**src/rtl/vga_timing_defs.sv**
```systemverilog
// Shared timing constants for the VGA raster generators: 640x480@60 defaults,
// sync polarity constants and the helper that derives H_TOTAL/V_TOTAL.
package vga_timing_defs;

  localparam bit SYNC_ACTIVE_LOW  = 1'b0;
  localparam bit SYNC_ACTIVE_HIGH = 1'b1;

  localparam int DEF_H_ACTIVE = 640;
  localparam int DEF_H_FRONT  = 16;
  localparam int DEF_H_SYNC   = 96;
  localparam int DEF_H_BACK   = 48;
  localparam int DEF_V_ACTIVE = 480;
  localparam int DEF_V_FRONT  = 10;
  localparam int DEF_V_SYNC   = 2;
  localparam int DEF_V_BACK   = 33;
  localparam int DEF_CLK_DIV  = 2;
  localparam int DEF_CNT_W    = 10;

  function automatic int timing_total(input int active, input int front,
                                      input int sync, input int back);
    return active + front + sync + back;
  endfunction

  localparam int DEF_H_TOTAL = timing_total(DEF_H_ACTIVE, DEF_H_FRONT, DEF_H_SYNC, DEF_H_BACK);
  localparam int DEF_V_TOTAL = timing_total(DEF_V_ACTIVE, DEF_V_FRONT, DEF_V_SYNC, DEF_V_BACK);

endpackage

```
**src/rtl/clk_en_div.sv**
```systemverilog
// Enabled clock divider: counts 0..DIV-1 while i_en is high and flags the
// terminal count as a tick. Also used by the RTC interface blocks.
module clk_en_div #(
  parameter int DIV = 2
) (
  input  logic i_clk,
  input  logic i_rst,
  input  logic i_en,
  output logic o_tick
);

  localparam int DW = (DIV > 1) ? $clog2(DIV) : 1;
  localparam logic [DW-1:0] L_LAST = DW'(DIV - 1);

  logic [DW-1:0] r_div;
  logic          r_at_last;
  logic [DW-1:0] w_div_nx;

  assign w_div_nx = r_at_last ? '0 : r_div + DW'(1);

  // The terminal-count flag is kept as a register so the tick is a flop ANDed with en.
  always_ff @(posedge i_clk or posedge i_rst) begin
    if (i_rst) begin
      r_div     <= '0;
      r_at_last <= (DIV == 1);
    end else if (i_en) begin
      r_div     <= w_div_nx;
      r_at_last <= (w_div_nx == L_LAST);
    end
  end

  assign o_tick = i_en & r_at_last;

endmodule

```
**src/rtl/vga_timing_gen.sv**
```systemverilog
// Parametrised VGA/SVGA raster timing generator with registered, aligned outputs.
// Optional 16-bit frame counter output when VGA_TIMING_FRAME_CNT_EN is defined.
module vga_timing_gen
  import vga_timing_defs::*;
#(
  parameter int H_ACTIVE = DEF_H_ACTIVE,
  parameter int H_FRONT  = DEF_H_FRONT,
  parameter int H_SYNC   = DEF_H_SYNC,
  parameter int H_BACK   = DEF_H_BACK,
  parameter int V_ACTIVE = DEF_V_ACTIVE,
  parameter int V_FRONT  = DEF_V_FRONT,
  parameter int V_SYNC   = DEF_V_SYNC,
  parameter int V_BACK   = DEF_V_BACK,
  parameter int CLK_DIV  = DEF_CLK_DIV,
  parameter bit HS_POL   = SYNC_ACTIVE_LOW,
  parameter bit VS_POL   = SYNC_ACTIVE_LOW,
  parameter int CNT_W    = DEF_CNT_W
) (
  input  logic             clk,
  input  logic             rst,
  input  logic             en,
  output logic             px_en,
  output logic             hsync,
  output logic             vsync,
  output logic             video_on,
  output logic [CNT_W-1:0] px_x,
  output logic [CNT_W-1:0] px_y,
  output logic             line_start,
  output logic             frame_start
`ifdef VGA_TIMING_FRAME_CNT_EN
  ,
  output logic [15:0]      frame_cnt
`endif
);

  localparam int H_TOTAL = timing_total(H_ACTIVE, H_FRONT, H_SYNC, H_BACK);
  localparam int V_TOTAL = timing_total(V_ACTIVE, V_FRONT, V_SYNC, V_BACK);

  if (CLK_DIV < 1) begin : g_bad_div
    $error("vga_timing_gen: CLK_DIV must be at least 1");
  end
  if (CNT_W < 1 || (CNT_W < 31 && (H_TOTAL > (1 << CNT_W) || V_TOTAL > (1 << CNT_W)))) begin : g_bad_cnt_w
    $error("vga_timing_gen: CNT_W too narrow for H_TOTAL-1 / V_TOTAL-1");
  end

  localparam logic [CNT_W-1:0] L_H_LAST   = CNT_W'(H_TOTAL - 1);
  localparam logic [CNT_W-1:0] L_V_LAST   = CNT_W'(V_TOTAL - 1);
  localparam logic [CNT_W-1:0] L_H_ACT    = CNT_W'(H_ACTIVE);
  localparam logic [CNT_W-1:0] L_V_ACT    = CNT_W'(V_ACTIVE);
  localparam logic [CNT_W-1:0] L_HS_FIRST = CNT_W'(H_ACTIVE + H_FRONT);
  localparam logic [CNT_W-1:0] L_HS_LAST  = CNT_W'(H_ACTIVE + H_FRONT + H_SYNC - 1);
  localparam logic [CNT_W-1:0] L_VS_FIRST = CNT_W'(V_ACTIVE + V_FRONT);
  localparam logic [CNT_W-1:0] L_VS_LAST  = CNT_W'(V_ACTIVE + V_FRONT + V_SYNC - 1);

  logic             w_tick;
  logic             w_x_wrap;
  logic [CNT_W-1:0] w_nx_x;
  logic [CNT_W-1:0] w_nx_y;
  logic             w_hs_act;
  logic             w_vs_act;
  logic             w_von;

  logic             r_px_en;
  logic             r_hsync;
  logic             r_vsync;
  logic             r_video_on;
  logic [CNT_W-1:0] r_px_x;
  logic [CNT_W-1:0] r_px_y;
  logic             r_line_start;
  logic             r_frame_start;

  clk_en_div #(
    .DIV(CLK_DIV)
  ) u_div (
    .i_clk (clk),
    .i_rst (rst),
    .i_en  (en),
    .o_tick(w_tick)
  );

  // Next coordinates are decoded combinationally so syncs register with no skew.
  assign w_x_wrap = (r_px_x == L_H_LAST);
  assign w_nx_x   = w_x_wrap ? '0 : r_px_x + CNT_W'(1);
  assign w_nx_y   = !w_x_wrap ? r_px_y :
                    (r_px_y == L_V_LAST) ? '0 : r_px_y + CNT_W'(1);
  assign w_hs_act = (w_nx_x >= L_HS_FIRST) && (w_nx_x <= L_HS_LAST);
  assign w_vs_act = (w_nx_y >= L_VS_FIRST) && (w_nx_y <= L_VS_LAST);
  assign w_von    = (w_nx_x < L_H_ACT) && (w_nx_y < L_V_ACT);

  always_ff @(posedge clk or posedge rst) begin
    if (rst) begin
      r_px_x        <= L_H_LAST;
      r_px_y        <= L_V_LAST;
      r_px_en       <= 1'b0;
      r_line_start  <= 1'b0;
      r_frame_start <= 1'b0;
      r_video_on    <= 1'b0;
      r_hsync       <= ~HS_POL;
      r_vsync       <= ~VS_POL;
    end else begin
      r_px_en       <= w_tick;
      r_line_start  <= w_tick && w_x_wrap;
      r_frame_start <= w_tick && w_x_wrap && (w_nx_y == '0);
      if (w_tick) begin
        r_px_x     <= w_nx_x;
        r_px_y     <= w_nx_y;
        r_hsync    <= w_hs_act ? HS_POL : ~HS_POL;
        r_vsync    <= w_vs_act ? VS_POL : ~VS_POL;
        r_video_on <= w_von;
      end
    end
  end

`ifdef VGA_TIMING_FRAME_CNT_EN
  logic [15:0] r_frame_cnt;

  always_ff @(posedge clk or posedge rst) begin
    if (rst) begin
      r_frame_cnt <= '0;
    end else if (w_tick && w_x_wrap && (w_nx_y == '0)) begin
      r_frame_cnt <= r_frame_cnt + 16'd1;
    end
  end

  assign frame_cnt = r_frame_cnt;
`endif

  assign px_en       = r_px_en;
  assign hsync       = r_hsync;
  assign vsync       = r_vsync;
  assign video_on    = r_video_on;
  assign px_x        = r_px_x;
  assign px_y        = r_px_y;
  assign line_start  = r_line_start;
  assign frame_start = r_frame_start;

endmodule

```
**config.mk**
```make
export PLATFORM = ihp-sg13g2
export DESIGN_NAME = vga_timing_gen
export DESIGN_NICKNAME = d
export VERILOG_FILES = /design/src/rtl/vga_timing_defs.sv /design/src/rtl/clk_en_div.sv /design/src/rtl/vga_timing_gen.sv
export SDC_FILE = /design/constraint.sdc
export NUM_CORES = 1
export LEC_CHECK = 0
export BUFFER_PORTS_ARGS = -buffer_cell sg13g2_buf_2
export CORE_MARGIN = 20
export CORE_UTILIZATION = 40
export CTS_BUF_LIST = sg13g2_buf_4
export CTS_CLUSTER_SIZE = 7
export DETAILED_ROUTE_END_ITERATION = 8
export GPL_TIMING_DRIVEN = 0
export SETUP_SLACK_MARGIN = 0.02
export SLEW_MARGIN = 5
export SYNTH_ARGS = -nofsm -noshare
export SYNTH_HDL_FRONTEND = slang
export SYNTH_SLANG_ARGS = --single-unit
```
**constraint.sdc**
```tcl
create_clock -name clk -period 2.02 [get_ports clk]
set_clock_uncertainty 0.2 [all_clocks]
set_input_delay 0.202 -clock clk [delete_from_list [all_inputs] [get_ports clk]]
set_output_delay 0.202 -clock clk [all_outputs]
set_load 0.005 [all_outputs]
```
==> run metrics <==
clock root cell=buf_4; Synth Flop Type=dfrbpq_1; switch share=0.2184; max-fanout violation count=0; share of cells above drive strength 1=0.1923; Placement Rows=20; vias in the first global route=1281; HP Start=hsync; synth warn=1; most frequent cells in the layout=buf_2 (29), dfrbpq_1 (27), inv_1 (17), nand2_1 (15); R2R depth=8; Lkg Pwr=202.7 nW; Routed WL=4970 um; Final Max Tran Viols=0; Mean Syn Cell Area=16.53 um^2; RR Endpoint=video_on; worst slew pin tran=0.4288 ns; final period demand of the worst path=1.864 ns; Seq/Total Area, Yosys=0.4969; simple-gate area share of the yosys netlist=0.2529; internal power=1.022 mW; largest family of logic cells by synthesized area=simple AND/OR/NAND/NOR gates; core footprint=6133 um^2; Worst VDD drop=0.005705 V; Routed Antenna Nets=0; Initial Utilization=0.4340; Worst R2R Start=px_x[0]; Critical Path RT=1.90 ns; CTS max path bufs=2; dpl ws=0.03124 ns; Critical Path Source Type=flop; die area=14780 um^2; final setup vio count=0; Flop pwr share=0.662; Routed Metal4 length=145 um; Min-Delay Path Class=flop to flop; Compound-Gate Fraction of Synth Area=0.1002; Seq cells post-synth=27; initial antenna violation count=0; combinational group share of total power=0.179; Finished Cell Area=3099 um^2; Final WS setup=0.1563 ns; number of I/O pins=29; Horiz. Die Dim=121.6 um; synth-to-layout area growth=16.43%; PD cells=421.8 nW/um^2; Tapcell Cnt=0; TritonRoute pass-1 iters=4; Max Cap Viol=0; DR WL Metal3=2307 um; first-pass GRT wire length=7970 um; crit path max fanout=8; final period utilization=0.9226; Hold Violations, Final=0; RSZ-0062 raised after global routing=no; post-synth cell types=31; Non-Filler Instances=208; NumNets Final=212; via count=1295; R2R Setup Slk=0.16 ns; Post-Syn Area=2662 um^2; mux contribution to synthesized area=0.02113; Remaining DRCs=0; Worst Hold Endpoint=hsync; Hold Path Depth=2; commonest non-fill, non-tap cell in the layout=buf_2; net switching power=285.5 uW; cell count after placement=200; syn_nets=164; Setup crit end kind=flop; gpl congestion=0.5060; Max stage delay on crit path=0.30 ns; H-tree lvl count=2; f_max=536.6 MHz; WL per Instance=23.89 um; Slowest-stage cell, CP=or4_2; routed vias/inst=6.226; pin count of the biggest net entering global routing=9; Total Routing Usage GR=0.04898; xor-xnor portion of the synthesized cell area=0.08180; TNS Setup=0 ns; Clk network pwr share=0.158; Post-Synthesis Cells=161; total CTS buffers=5; Die Ht=121.6 um; Post-Route Utilization=0.5053; critical path, cell by cell=or4_2 -> nor4_2 -> buf_8 -> buf_2 -> nand4_1 -> xnor2_1 -> a221oi_1 -> mux2_1; wire length on Metal2=2517 um; TritonCTS clock tree=done; Port Buffers=28; half-perimeter wire length after placement=3866 um; status=completed; DP Area=2996 um^2; CTS clk-pin slew, worst paths=0.05 ns; # diodes=0; relative slew slack=0.8290; iteration-0 DRC count of the detailed router=65; CTS sink cnt=27; Critical Setup Path Class=flop to flop; remaining global-route overflow=0; Crit path arrival time=1.74 ns; Clk Latency, worst-skew pair=0.20 ns
worst max-delay path, delay by kind of cell, from the launching register on:
kind / cells / cell delay (ns)
simple gates: 3 / 0.69
buf+inv: 2 / 0.25
flops: 1 / 0.20
xor+xnor: 1 / 0.14
compound gates: 1 / 0.14
mux: 1 / 0.13
synthesized netlist by cell type, types with 2 or more instances:
library cell  number  share of area
mux2_1             2          0.014
nor4_1             2         0.0082
nand3_1           12          0.041
a21o_1             4          0.019
o21ai_1           12          0.041
inv_1             16          0.033
a21oi_1            9          0.031
nor2_1             9          0.025
and4_1             4          0.022
xor2_1             2          0.011
nand2_1           15          0.041
or4_1              3          0.016
and2_1             3          0.010
dfrbpq_1          27           0.50
nor3_1            10          0.034
nand4_1            3          0.012
xnor2_1           13          0.071
buf_1              2         0.0055
power groups by stage:
stage,clock network [mW],registers (mW),logic [mW]
floorplan,0,0.879,0.123
global placement,0,0.889,0.202
detailed placement,0,0.877,0.237
CTS,0.214,0.866,0.239
global route,0.232,0.871,0.270
finish,0.207,0.866,0.234
per-layer routing:
metal	up-vias	track usage	share of wire
Metal4	0	0	0.029
Metal5	-	0	0
Metal3	40	0.08244	0.46
Metal1	681	-	-
Metal2	574	0.1175	0.51
worst max-delay path by stage:
stage             from  cells after the start       end  slack [ns]
4_1_cts        px_x[0]                      8  video_on         0.1
3_5_place_dp   px_x[0]                      8  video_on        0.03
2_1_floorplan  px_x[0]                      7  video_on        0.39
3_3_place_gp   px_x[0]                      7  video_on        0.22
5_1_grt             en                     10   px_y[8]        0.05
6_report       px_x[0]                      8  video_on        0.16
layout make-up:
type,instances,area [um^2]
plain buffers,3,38.10
clock buffers,5,72.58
clock inverters,1,5.443
fillers,356,3034
inverters,16,87.09
multi-input cells,115,1214
flip-flops and latches,27,1323
repair buffers,41,359.3
kinds of logic after synthesis:
family	count (synthesis)
AO/OA/AOI/OAI	27
XOR/XNOR	15
AND/OR/NAND/NOR	70
buffers and inverters	19
flip-flops	27
multiplexers	3
timing repair:
action / 4_1_cts / 5_1_grt
endpoints found under the setup margin: 1 / 3
pin swaps: 1 / 0
endpoints found under the hold margin: 1 / 0
hold buffers: 1 / 0
cloned: 0 / 0
setup buffers: 1 / 0
resized for setup: 0 / 1
through the flow:
stage	power [mW]	hold slack (ns)
floorplan	1.002	0.05571
global placement	1.092	0.06840
detailed placement	1.114	0.07617
CTS	1.320	0.09491
global route	1.373	0.1175
finish	1.307	0.09104
Power figures use the tool's default switching activity.
